[src/rtl/vco_compare_sched.sv]
// vco_compare_sched: settles, counts VCO1/VCO2 ticks over a fixed window, then reports which is faster
//   i_clk        system clock, rising edge
//   i_resetAll   asynchronous active-high reset
//   i_start      measurement request, honoured only in IDLE
//   i_cont       continuous mode, sampled in DONE to start a new round
//   i_vco1_tick  one-cycle VCO1 tick pulse, synchronous to i_clk
//   i_vco2_tick  one-cycle VCO2 tick pulse, synchronous to i_clk
//   o_busy       high in SETTLE, MEASURE and COMPARE
//   o_done       one-cycle pulse while results are fresh
//   o_vco1_fast  count1 > count2 for the last completed window
//   o_count1     VCO1 ticks of the last window (saturated)
//   o_count2     VCO2 ticks of the last window (saturated)
//   o_sat        a tick counter saturated in the last window
module vco_compare_sched #(
    parameter int SETTLE_CYCLES = 4,
    parameter int WIN_CYCLES    = 16,
    parameter int CNT_W         = 8
) (
    input  logic             i_clk,
    input  logic             i_resetAll,
    input  logic             i_start,
    input  logic             i_cont,
    input  logic             i_vco1_tick,
    input  logic             i_vco2_tick,
    output logic             o_busy,
    output logic             o_done,
    output logic             o_vco1_fast,
    output logic [CNT_W-1:0] o_count1,
    output logic [CNT_W-1:0] o_count2,
    output logic             o_sat
);
    localparam int MAXC = (SETTLE_CYCLES > WIN_CYCLES) ? SETTLE_CYCLES : WIN_CYCLES;
    localparam int CW   = $clog2(MAXC + 1);
    localparam logic [CW-1:0]    S_LAST = CW'(SETTLE_CYCLES - 1);
    localparam logic [CW-1:0]    W_LAST = CW'(WIN_CYCLES - 1);
    localparam logic [CNT_W-1:0] CMAX   = '1;

    typedef enum logic [2:0] {IDLE, SETTLE, MEASURE, COMPARE, DONE} state_t;

    state_t           state, next_state;
    logic [CW-1:0]    cyc;
    logic [CNT_W-1:0] cnt1, cnt2;
    logic             sat;
    logic             clear;

    // a new round begins from IDLE on start, or straight from DONE in continuous mode
    assign clear = (state == IDLE && i_start) || (state == DONE && i_cont);

    always_ff @(posedge i_clk or posedge i_resetAll) begin
        if (i_resetAll) state <= IDLE;
        else            state <= next_state;
    end

    always_comb begin
        next_state = state;
        case (state)
            IDLE:    next_state = i_start ? SETTLE : IDLE;
            SETTLE:  next_state = (cyc == S_LAST) ? MEASURE : SETTLE;
            MEASURE: next_state = (cyc == W_LAST) ? COMPARE : MEASURE;
            COMPARE: next_state = DONE;
            DONE:    next_state = i_cont ? SETTLE : IDLE;
            default: next_state = IDLE;
        endcase
    end

    always_comb begin
        o_busy = (state == SETTLE) || (state == MEASURE) || (state == COMPARE);
        o_done = (state == DONE);
    end

    always_ff @(posedge i_clk or posedge i_resetAll) begin
        if (i_resetAll)
            cyc <= '0;
        else if (clear || (state == SETTLE && cyc == S_LAST))
            cyc <= '0;
        else if (state == SETTLE || state == MEASURE)
            cyc <= cyc + 1'b1;
    end

    // a tick arriving while its counter is already full is dropped and flagged
    always_ff @(posedge i_clk or posedge i_resetAll) begin
        if (i_resetAll) begin
            cnt1 <= '0;
            cnt2 <= '0;
            sat  <= 1'b0;
        end else if (clear) begin
            cnt1 <= '0;
            cnt2 <= '0;
            sat  <= 1'b0;
        end else if (state == MEASURE) begin
            cnt1 <= cnt1 + CNT_W'(i_vco1_tick && cnt1 != CMAX);
            cnt2 <= cnt2 + CNT_W'(i_vco2_tick && cnt2 != CMAX);
            sat  <= sat | (i_vco1_tick && cnt1 == CMAX) | (i_vco2_tick && cnt2 == CMAX);
        end
    end

    always_ff @(posedge i_clk or posedge i_resetAll) begin
        if (i_resetAll) begin
            o_count1    <= '0;
            o_count2    <= '0;
            o_vco1_fast <= 1'b0;
            o_sat       <= 1'b0;
        end else if (state == COMPARE) begin
            o_count1    <= cnt1;
            o_count2    <= cnt2;
            o_vco1_fast <= cnt1 > cnt2;
            o_sat       <= sat;
        end
    end
endmodule
[config.mk]
export PLATFORM = asap7
export DESIGN_NAME = vco_compare_sched
export DESIGN_NICKNAME = d
export VERILOG_FILES = /design/src/rtl/vco_compare_sched.sv
export SDC_FILE = /design/constraint.sdc
export NUM_CORES = 1
export LEC_CHECK = 0
export ABC_AREA = 1
export ABC_CLOCK_PERIOD_IN_PS = 230
export BUFFER_PORTS_ARGS = -buffer_cell BUFx3_ASAP7_75t_R
export CORE_MARGIN = 1
export CORE_UTILIZATION = 45
export CORNER = TC
export CTS_CLUSTER_DIAMETER = 20
export DETAILED_ROUTE_END_ITERATION = 10
export PLACE_DENSITY = 0.77
export RECOVER_POWER = 100
export SLEW_MARGIN = 30
export SYNTH_ARGS = -nofsm -noshare
export SYNTH_HDL_FRONTEND = slang
export SYNTH_SLANG_ARGS = --single-unit
export TNS_END_PERCENT = 10
[constraint.sdc]
# times in ps, capacitances in fF
create_clock -name i_clk -period 230 [get_ports i_clk]
set_input_delay 57.5 -clock i_clk [delete_from_list [all_inputs] [get_ports i_clk]]
set_output_delay 57.5 -clock i_clk [all_outputs]
set_load 0.5 [all_outputs]
==> qor.csv, run 1 <==
metric,value,unit
M3 routed WL,368,um
post-synth cell types,33,
routed length on M4,66,um
Flop pwr share,27.9,%
Leak,42.67,nW
DP Area,46.77,um2
status,"finished, violations left",
Fin. Hold Viols,0,
"commonest cells after routing, fill and taps aside","BUFx3, INVx1, DFFASRHQNx1, TIEHIx1, NOR2x1",
post-detail-place hpwl,542.5,um
Die Y,11.09,um
clock-pin transition on the worst setup and hold timing paths,37,ps
drt wl/cell,1.467,um
CTS root buf,BUFx2,
CP Capture Point,o_busy,
GRT Resource Usage Total,7.129,%
Synth Warn #,1,
vias in the first global route,2597,
failing checks,negative setup slack,
crit path from,state[1],
max-cap violations,0,
Hold/Removal Path Class,input port to flip-flop,
fin cells,465,
RR Startpoint,state[1],
DRT Wirelength,682,um
RSZ-0062 raised after global routing,true,
Routed Antenna Nets,0,
part of the cycle the worst path needs,114.1,%
Chip Width,11.09,um
internal power,0.4797,mW
# rows,33,
CP Launch Type,flip-flop,
R2R Setup Slk,-27,ps
"flops & latches, synth",43,
highest clock rate,3811,MHz
clock skew,6.706,ps
R2R cell count,9,
Hold Startpoint,i_vco2_tick,
Post-Syn Area,37.18,um2
clock buffer depth,2,
H-tree levels,2,
later-pin clock latency in the skew report,56,ps
Critical Path RT,173,ps
routability cong.,0.5486,
via count,2690,
fill count,417,
crit end category,primary output,
drt pass-1 iters,4,
CP Data Arrival Time,205,ps
synthesized area per cell,0.1352,um2
initial detailed-routing violation count,64,
clk sink count,43,
CTS buffer count,5,
post-synthesis instance total,275,
Reg-to-Reg End,cnt2[6],
Worst-Margin Slew,191.2,ps
global-route wire length before repair,1134,um
DIE AREA,123.0,um2
"commonest non-fill, non-tap cell in the layout",BUFx3,
Final Cell Area,48.84,um2
Setup CP Type,flip-flop to primary output,
Core Footprint,80.35,um2
Port Buffer Count,25,
Overflow after GRT,0,
Clock power frac,11.5,%
max-slew violation count,0,
Yosys top cell area share,43.84,%
setup_tns,-442.1,ps
average via count per standard cell,5.785,
Ports,26,
Crit Path Max Fanout,3,
final setup vio count,29,
final worst-path setup slack,-32.39,ps
Final #Nets,405,
Synth async-reset ratio,100.0,%
worst slew margin relative to its limit,40.25,%
"Seq/Total Area, Yosys",43.84,%
share of layout cells above drive strength 1,36.59,%
Net Sw Frac,42.79,%
"Top FF cell, synth",DFFASRHQNx1,
pwr dens,17170,nW/um2
VDD IR max,0.006635,V
dpl cells,448,
P_sw,0.3588,mW
min Tclk post-route,262.4,ps
largest net degree at the start of global routing,44,
DRC viols,0,
combinational share of power,60.5,%
Initial Util,46.27,%
WL M2,226,um
cell taking the most area after synthesis,DFFASRHQNx1,
n_diodes,0,
Layout area overhead,31.37,%
synth top area cells,"DFFASRHQNx1, NOR2x1, INVx1",
CTS tree,done,
-- worst min-delay path by stage --
stage,endpoint,slack (ps),cells after the start
floorplan,cyc[4],57,1
global placement,cyc[4],60,1
detailed placement,cyc[4],61,1
CTS,o_count2[6],40,3
global route,cnt2[7],39,4
finish,cnt2[7],42,4
-- timing repair --
action                     CTS  global route
hold buffers                 0             0
gates resized for setup      8            15
setup buffers                5             5
pin swaps                    6            10
cloned                       0             0
setup endpoints to repair   26            30
-- metrics by stage --
step                      utilization [%]  setup WS (ps)  hold slack (ps)  power [mW]
after floorplan                         -         -19.94            57.38      0.5495
after global placement              58.21         -13.55            60.02      0.6733
after detailed placement            58.21         -18.87            60.74      0.6801
after CTS                           59.64         -29.54            40.06      0.7930
after global routing                60.79         -39.47            38.90      0.8745
final                               60.79         -32.39            41.51      0.8385
-- cells in the mapped netlist (2+ instances only) --
master and instances:
INVx2 3, XOR2x2 3, AO21x1 22, MAJx2 3, NOR2x2 7, INVx3 3, AND2x2 8, OA21x2 8
NAND2x2 4, INVx1 49, NAND2x1 18, BUFx2 4, NAND3x1 2, NOR2x1 27, AND3x1 20, AND4x1 5
OR3x1 5, XNOR2x2 4, OAI21x1 15, AOI21x1 10, DFFASRHQNx1 43
-- flip-flops by register name, indices dropped and copies added (netlist names) --
register     cells
o_count1         8
cnt2             8
o_vco1_fast      1
sat              1
cnt1             8
cyc              5
o_sat            1
state            3
o_count2         8
-- critical path, cell delays in order, from the launching register on --
cell	delay [ps]
DFFASRHQNx1	71
BUFx3	27
AND2x2	24
NOR2x1	12
BUFx3	17
-- final cells by class --
| type | instances | area, um2 | area share [%] |
|---|---|---|---|
| Clock buffer | 6 | 0.4374 | 0.8955 |
| Clock inverter | 1 | 0.07290 | 0.1493 |
| Inverter | 55 | 2.697 | 5.522 |
| Multi-Input combinational cell | 169 | 18.06 | 36.99 |
| Sequential cell | 43 | 16.30 | 33.37 |
| Tap cell | 66 | 1.925 | 3.940 |
| Tie cell | 43 | 1.881 | 3.851 |
| Timing Repair Buffer | 82 | 7.465 | 15.28 |
-- power by group through the flow --
stage | Combinational (mW) | Sequential [mW] | Clock (mW)
after global placement | 0.431 | 0.242 | 0
after detailed placement | 0.437 | 0.243 | 0
final | 0.508 | 0.234 | 0.0966
after CTS | 0.460 | 0.235 | 0.0983
after global routing | 0.533 | 0.237 | 0.105
after floorplan | 0.296 | 0.253 | 0
-- cells by family after synthesis --
group | count (synthesis) | share of synthesized area, %
compound gates | 59 | 16.63
flops | 43 | 43.84
other cells | 1 | 0.1176
simple gates | 100 | 26.78
xor+xnor | 7 | 3.020
fa+ha+maj | 3 | 1.059
buf+inv | 62 | 8.549
-- layer usage --
metal  part of all wire, %  GRT usage, %  up-vias
M7                       0             0        -
M6                       0             0        0
M5                     2.9         2.150        0
M4                     9.7         1.380       23
M3                      54         15.60      147
M2                      33         15.34     1449
M1                       -             -     1071
(Power assumes the default switching activity.)
==> run 2, diff against run 1 <==
==> constraint.sdc (replaced) <==
# times in ps, capacitances in fF
create_clock -name i_clk -period 230 [get_ports i_clk]
set_input_delay 57.5 -clock i_clk [delete_from_list [all_inputs] [get_ports i_clk]]
set_output_delay 57.5 -clock i_clk [all_outputs]
set_load 10 [all_outputs]
==> run 2 against run 1 <==
Net effect: the flow still finishes with violations (negative setup slack); worst hold slack improved by 1.2 ps; wire length increased by 4.0%; global-route usage increased by 0.063 points; non-clock buffer count decreased by 5; total power increased by 11%; register-to-register slack improved by 2 ps; first-iteration DRC count increased by 27%; sequential power about the same; setup slack got worse by 11 ps; clock power increased by 28%; fmax decreased by 3.9%; core utilization increased by 0.27 points; critical path type unchanged.
==> qor.csv, run 2 (same netlist as run 1, synthesis figures left out) <==
metric,value,unit
Routed Antenna Nets,0,
H-tree levels,2,
final worst-path setup slack,-43.04,ps
Overflow after GRT,0,
Chip Width,11.09,um
drt pass-1 iters,2,
CTS root buf,BUFx2,
clock-pin transition on the worst setup and hold timing paths,38,ps
vias in the first global route,2554,
status,"finished, violations left",
"commonest cells after routing, fill and taps aside","BUFx3, INVx1, DFFASRHQNx1, TIEHIx1, NOR2x1",
post-detail-place hpwl,553.6,um
routability cong.,0.5477,
Fin. Hold Viols,0,
M3 routed WL,386,um
Final #Nets,400,
max-slew violation count,0,
part of the cycle the worst path needs,118.7,%
# rows,33,
VDD IR max,0.006035,V
Leak,44.03,nW
fill count,412,
RSZ-0062 raised after global routing,true,
Crit Path Max Fanout,5,
Critical Path RT,173,ps
n_diodes,0,
global-route wire length before repair,1152,um
worst slew margin relative to its limit,39.87,%
clock skew,4.805,ps
DIE AREA,123.0,um2
Port Buffer Count,25,
highest clock rate,3663,MHz
Setup CP Type,flip-flop to primary output,
clock buffer depth,2,
min Tclk post-route,273.0,ps
GRT Resource Usage Total,7.192,%
failing checks,negative setup slack,
DRC viols,0,
later-pin clock latency in the skew report,55,ps
Hold Crit Depth,4,
pwr dens,18900,nW/um2
CP Launch Type,flip-flop,
drt wl/cell,1.541,um
Ports,26,
CTS tree,done,
share of layout cells above drive strength 1,34.26,%
final setup vio count,29,
clk sink count,43,
R2R cell count,8,
max-cap violations,0,
Die Y,11.09,um
Worst-Margin Slew,192.4,ps
CP Data Arrival Time,216,ps
setup_tns,-417.2,ps
via count,2702,
average via count per standard cell,5.874,
DRT Wirelength,709,um
routed length on M4,55,um
WL M2,246,um
final hold slack,42.74,ps
Core Footprint,80.35,um2
initial detailed-routing violation count,81,
CTS buffer count,5,
"commonest non-fill, non-tap cell in the layout",BUFx3,
crit end category,primary output,
largest net degree at the start of global routing,44,
Hold/Removal Path Class,input port to flip-flop,
Initial Util,46.27,%
Layout area overhead,31.96,%
## run 2: final timing paths
check / from / endpoint / slack [ps]
worst min-delay path: i_vco2_tick / cnt2[7] / 43
worst max register to register: state[1] / cnt1[4] / -25
max in group asynchronous: i_resetAll / cnt1[2] / 132
worst min register to register: cyc[4] / cyc[4] / 59
min in group asynchronous: i_resetAll / o_count2[1] / 52
worst max-delay path: state[0] / o_done / -43
## run 2: worst max-delay path: stages (launching register included)
cell         delay, ps
DFFASRHQNx1         79
BUFx3               27
AND3x1              29
BUFx6f              25
## run 2: layer usage
layer	global-route usage, %	vias to the layer above	share of wire [%]
M1	-	1061	-
M2	15.36	1474	35
M3	15.65	143	54
M4	1.577	22	7.8
M5	2.218	2	2.8
M6	0	0	0.14
M7	0	-	0
## run 2: what timing repair did
item / in CTS / in global routing
setup buffers: 4 / 3
setup endpoints to repair: 26 / 50
pin swaps: 6 / 12
gates resized for setup: 12 / 23
hold buffers: 0 / 0
## run 2: area by class of cell
cell class	count	area, um2	area share [%]
Multi-Input combinational cell	169	17.89	36.46
Inverter	55	2.654	5.409
Tap cell	66	1.925	3.923
Timing Repair Buffer	77	7.669	15.63
Clock buffer	7	0.7436	1.516
Sequential cell	43	16.30	33.22
Tie cell	43	1.881	3.834
## run 2: power by group
part	internal [mW]	switching, mW
Sequential	0.209	0.0263
Combinational	0.236	0.332
Clock	0.0550	0.0694
Total	0.499	0.428
## run 2: per-stage QoR
| stage | utilization [%] | setup WS, ps | power [mW] | instances | instance area [um2] |
|---|---|---|---|---|---|
| after floorplan | - | -19.94 | 0.6307 | 317 | 39.02 |
| after global placement | 58.10 | -17.04 | 0.7539 | 447 | 46.69 |
| after detailed placement | 58.10 | -20.39 | 0.7597 | 447 | 46.69 |
| after CTS | 59.93 | -39.81 | 0.9034 | 458 | 48.16 |
| after global routing | 61.06 | -52.95 | 0.9612 | 460 | 49.06 |
| final | 61.06 | -43.04 | 0.9271 | 460 | 49.06 |
==> run 3, diff against run 2 <==
- GPL_TIMING_DRIVEN: not set -> 0
==> run 3 against run 2 <==
Net effect: the run still ends with negative setup slack unresolved; die area did not move; total power shrank 3.4%; critical endpoint unchanged; setup slack better by 12 ps; fmax rose by 4.4%; core utilization is 1.8 points lower; clock skew up 0.64 ps; largest power group unchanged.
==> qor.csv, run 3 (same netlist as run 1, synthesis figures left out) <==
metric,value,unit
clk sink count,43,
vias in the first global route,2459,
M3 routed WL,364,um
CTS tree,done,
VDD IR max,0.007000,V
share of layout cells above drive strength 1,33.51,%
DIE AREA,123.0,um2
via count,2636,
drt wl/cell,1.537,um
crit end category,primary output,
RR Startpoint,state[2],
Routed Antenna Nets,0,
Leak,41.56,nW
H-tree levels,2,
Overflow after GRT,0,
post-detail-place hpwl,508.3,um
highest clock rate,3824,MHz
min Tclk post-route,261.5,ps
failing checks,negative setup slack,
initial detailed-routing violation count,62,
Crit Path Max Fanout,3,
Initial Util,46.27,%
Ports,26,
part of the cycle the worst path needs,113.7,%
pwr dens,18790,nW/um2
n_diodes,0,
drt pass-1 iters,3,
DRT Wirelength,684,um
average via count per standard cell,5.924,
routability cong.,0.5370,
"commonest cells after routing, fill and taps aside","INVx1, DFFASRHQNx1, TIEHIx1, BUFx3, NOR2x1",
CTS buffer count,5,
DRC viols,0,
Critical Path RT,173,ps
fin cells,445,
Final #Nets,384,
final hold slack,21.12,ps
Core Footprint,80.35,um2
max-cap violations,0,
GRT Resource Usage Total,6.796,%
CP Data Arrival Time,204,ps
routed length on M4,44,um
status,"finished, violations left",
WL M2,257,um
CP Launch Type,flip-flop,
Port Buffer Count,25,
Hold/Removal Path Class,input port to asynchronous set/reset pin,
max-slew violation count,0,
Fin. Hold Viols,0,
largest net degree at the start of global routing,18,
Chip Width,11.09,um
clock buffer depth,2,
later-pin clock latency in the skew report,55,ps
clock skew,5.441,ps
final worst-path setup slack,-31.51,ps
hold-fix buffers at CTS,0,
Setup CP Type,flip-flop to primary output,
Die Y,11.09,um
RSZ-0062 raised after global routing,true,
global-route wire length before repair,1102,um
"Power, Total",0.8952,mW
final setup vio count,36,
pre-CTS setup slack,-43.13,ps
clock-pin transition on the worst setup and hold timing paths,39,ps
CTS root buf,BUFx2,
# rows,33,
crit path from,state[2],
Layout area overhead,28.12,%
Worst-Margin Slew,120.3,ps
dpl cells,410,
worst slew margin relative to its limit,62.41,%
-- run 3: cell types whose count changed in the layout (fill, tap and decap cells not counted), sizes merged --
| cell | change |
|---|---|
| BUF | -15 |
-- run 3: what timing repair did --
item	CTS	global route
setup endpoints to repair	34	48
resized for setup	18	31
setup buffers	11	16
pin swaps	8	18
cloned	0	0
-- run 3: worst max-delay path, stage by stage (launching register included) --
cell and delay [ps]:
DFFASRHQNx1 78, INVx2 18, AND3x1 29, BUFx6f 24
-- run 3: area by class of cell --
type / instances / area [um2]
Fill cell: 411 / 32.72
Multi-Input combinational cell: 169 / 17.88
Sequential cell: 43 / 16.30
Timing Repair Buffer: 54 / 5.424
Inverter: 55 / 2.639
Tap cell: 66 / 1.925
Tie cell: 43 / 1.881
Buffer: 7 / 0.8748
Clock buffer: 8 / 0.7144
-- run 3: final timing paths --
| check | endpoint | slack [ps] | depth (start not counted) |
|---|---|---|---|
| worst max-delay path | o_done | -32 | 3 |
| worst max register to register | cyc[2] | -30 | 7 |
| worst min-delay path | o_count2[6] | 21 | 2 |
| worst min register to register | cyc[4] | 59 | 1 |
| min in group i_clk | cnt2[0] | 33 | 4 |
| max in group asynchronous | cyc[0] | 108 | 3 |
-- run 3: per-layer routing --
metal	GRT usage, %	vias up	share of wire (%)
M4	1.281	20	6.4
M6	0	0	0
M5	2.014	0	2.6
M3	14.75	124	53
M1	-	1030	-
M7	0	-	0
M2	14.85	1462	38
-- run 3: where the power goes --
group / internal (mW) / leakage (nW) / switching (mW)
combinational: 0.215 / 34.5 / 0.319
sequential: 0.209 / 6.28 / 0.0356
clock: 0.0488 / 0.784 / 0.0687
-- run 3: stage by stage --
stage          utilization (%)  TNS [ps]  instance area (um2)
3_3_place_gp             53.67    -706.3                43.13
4_1_cts                  56.80    -455.6                45.64
6_report                 59.28    -733.2                47.63
3_5_place_dp             54.13    -777.4                43.49
5_1_grt                  59.28     -1058                47.63
2_1_floorplan                -    -282.4                39.02
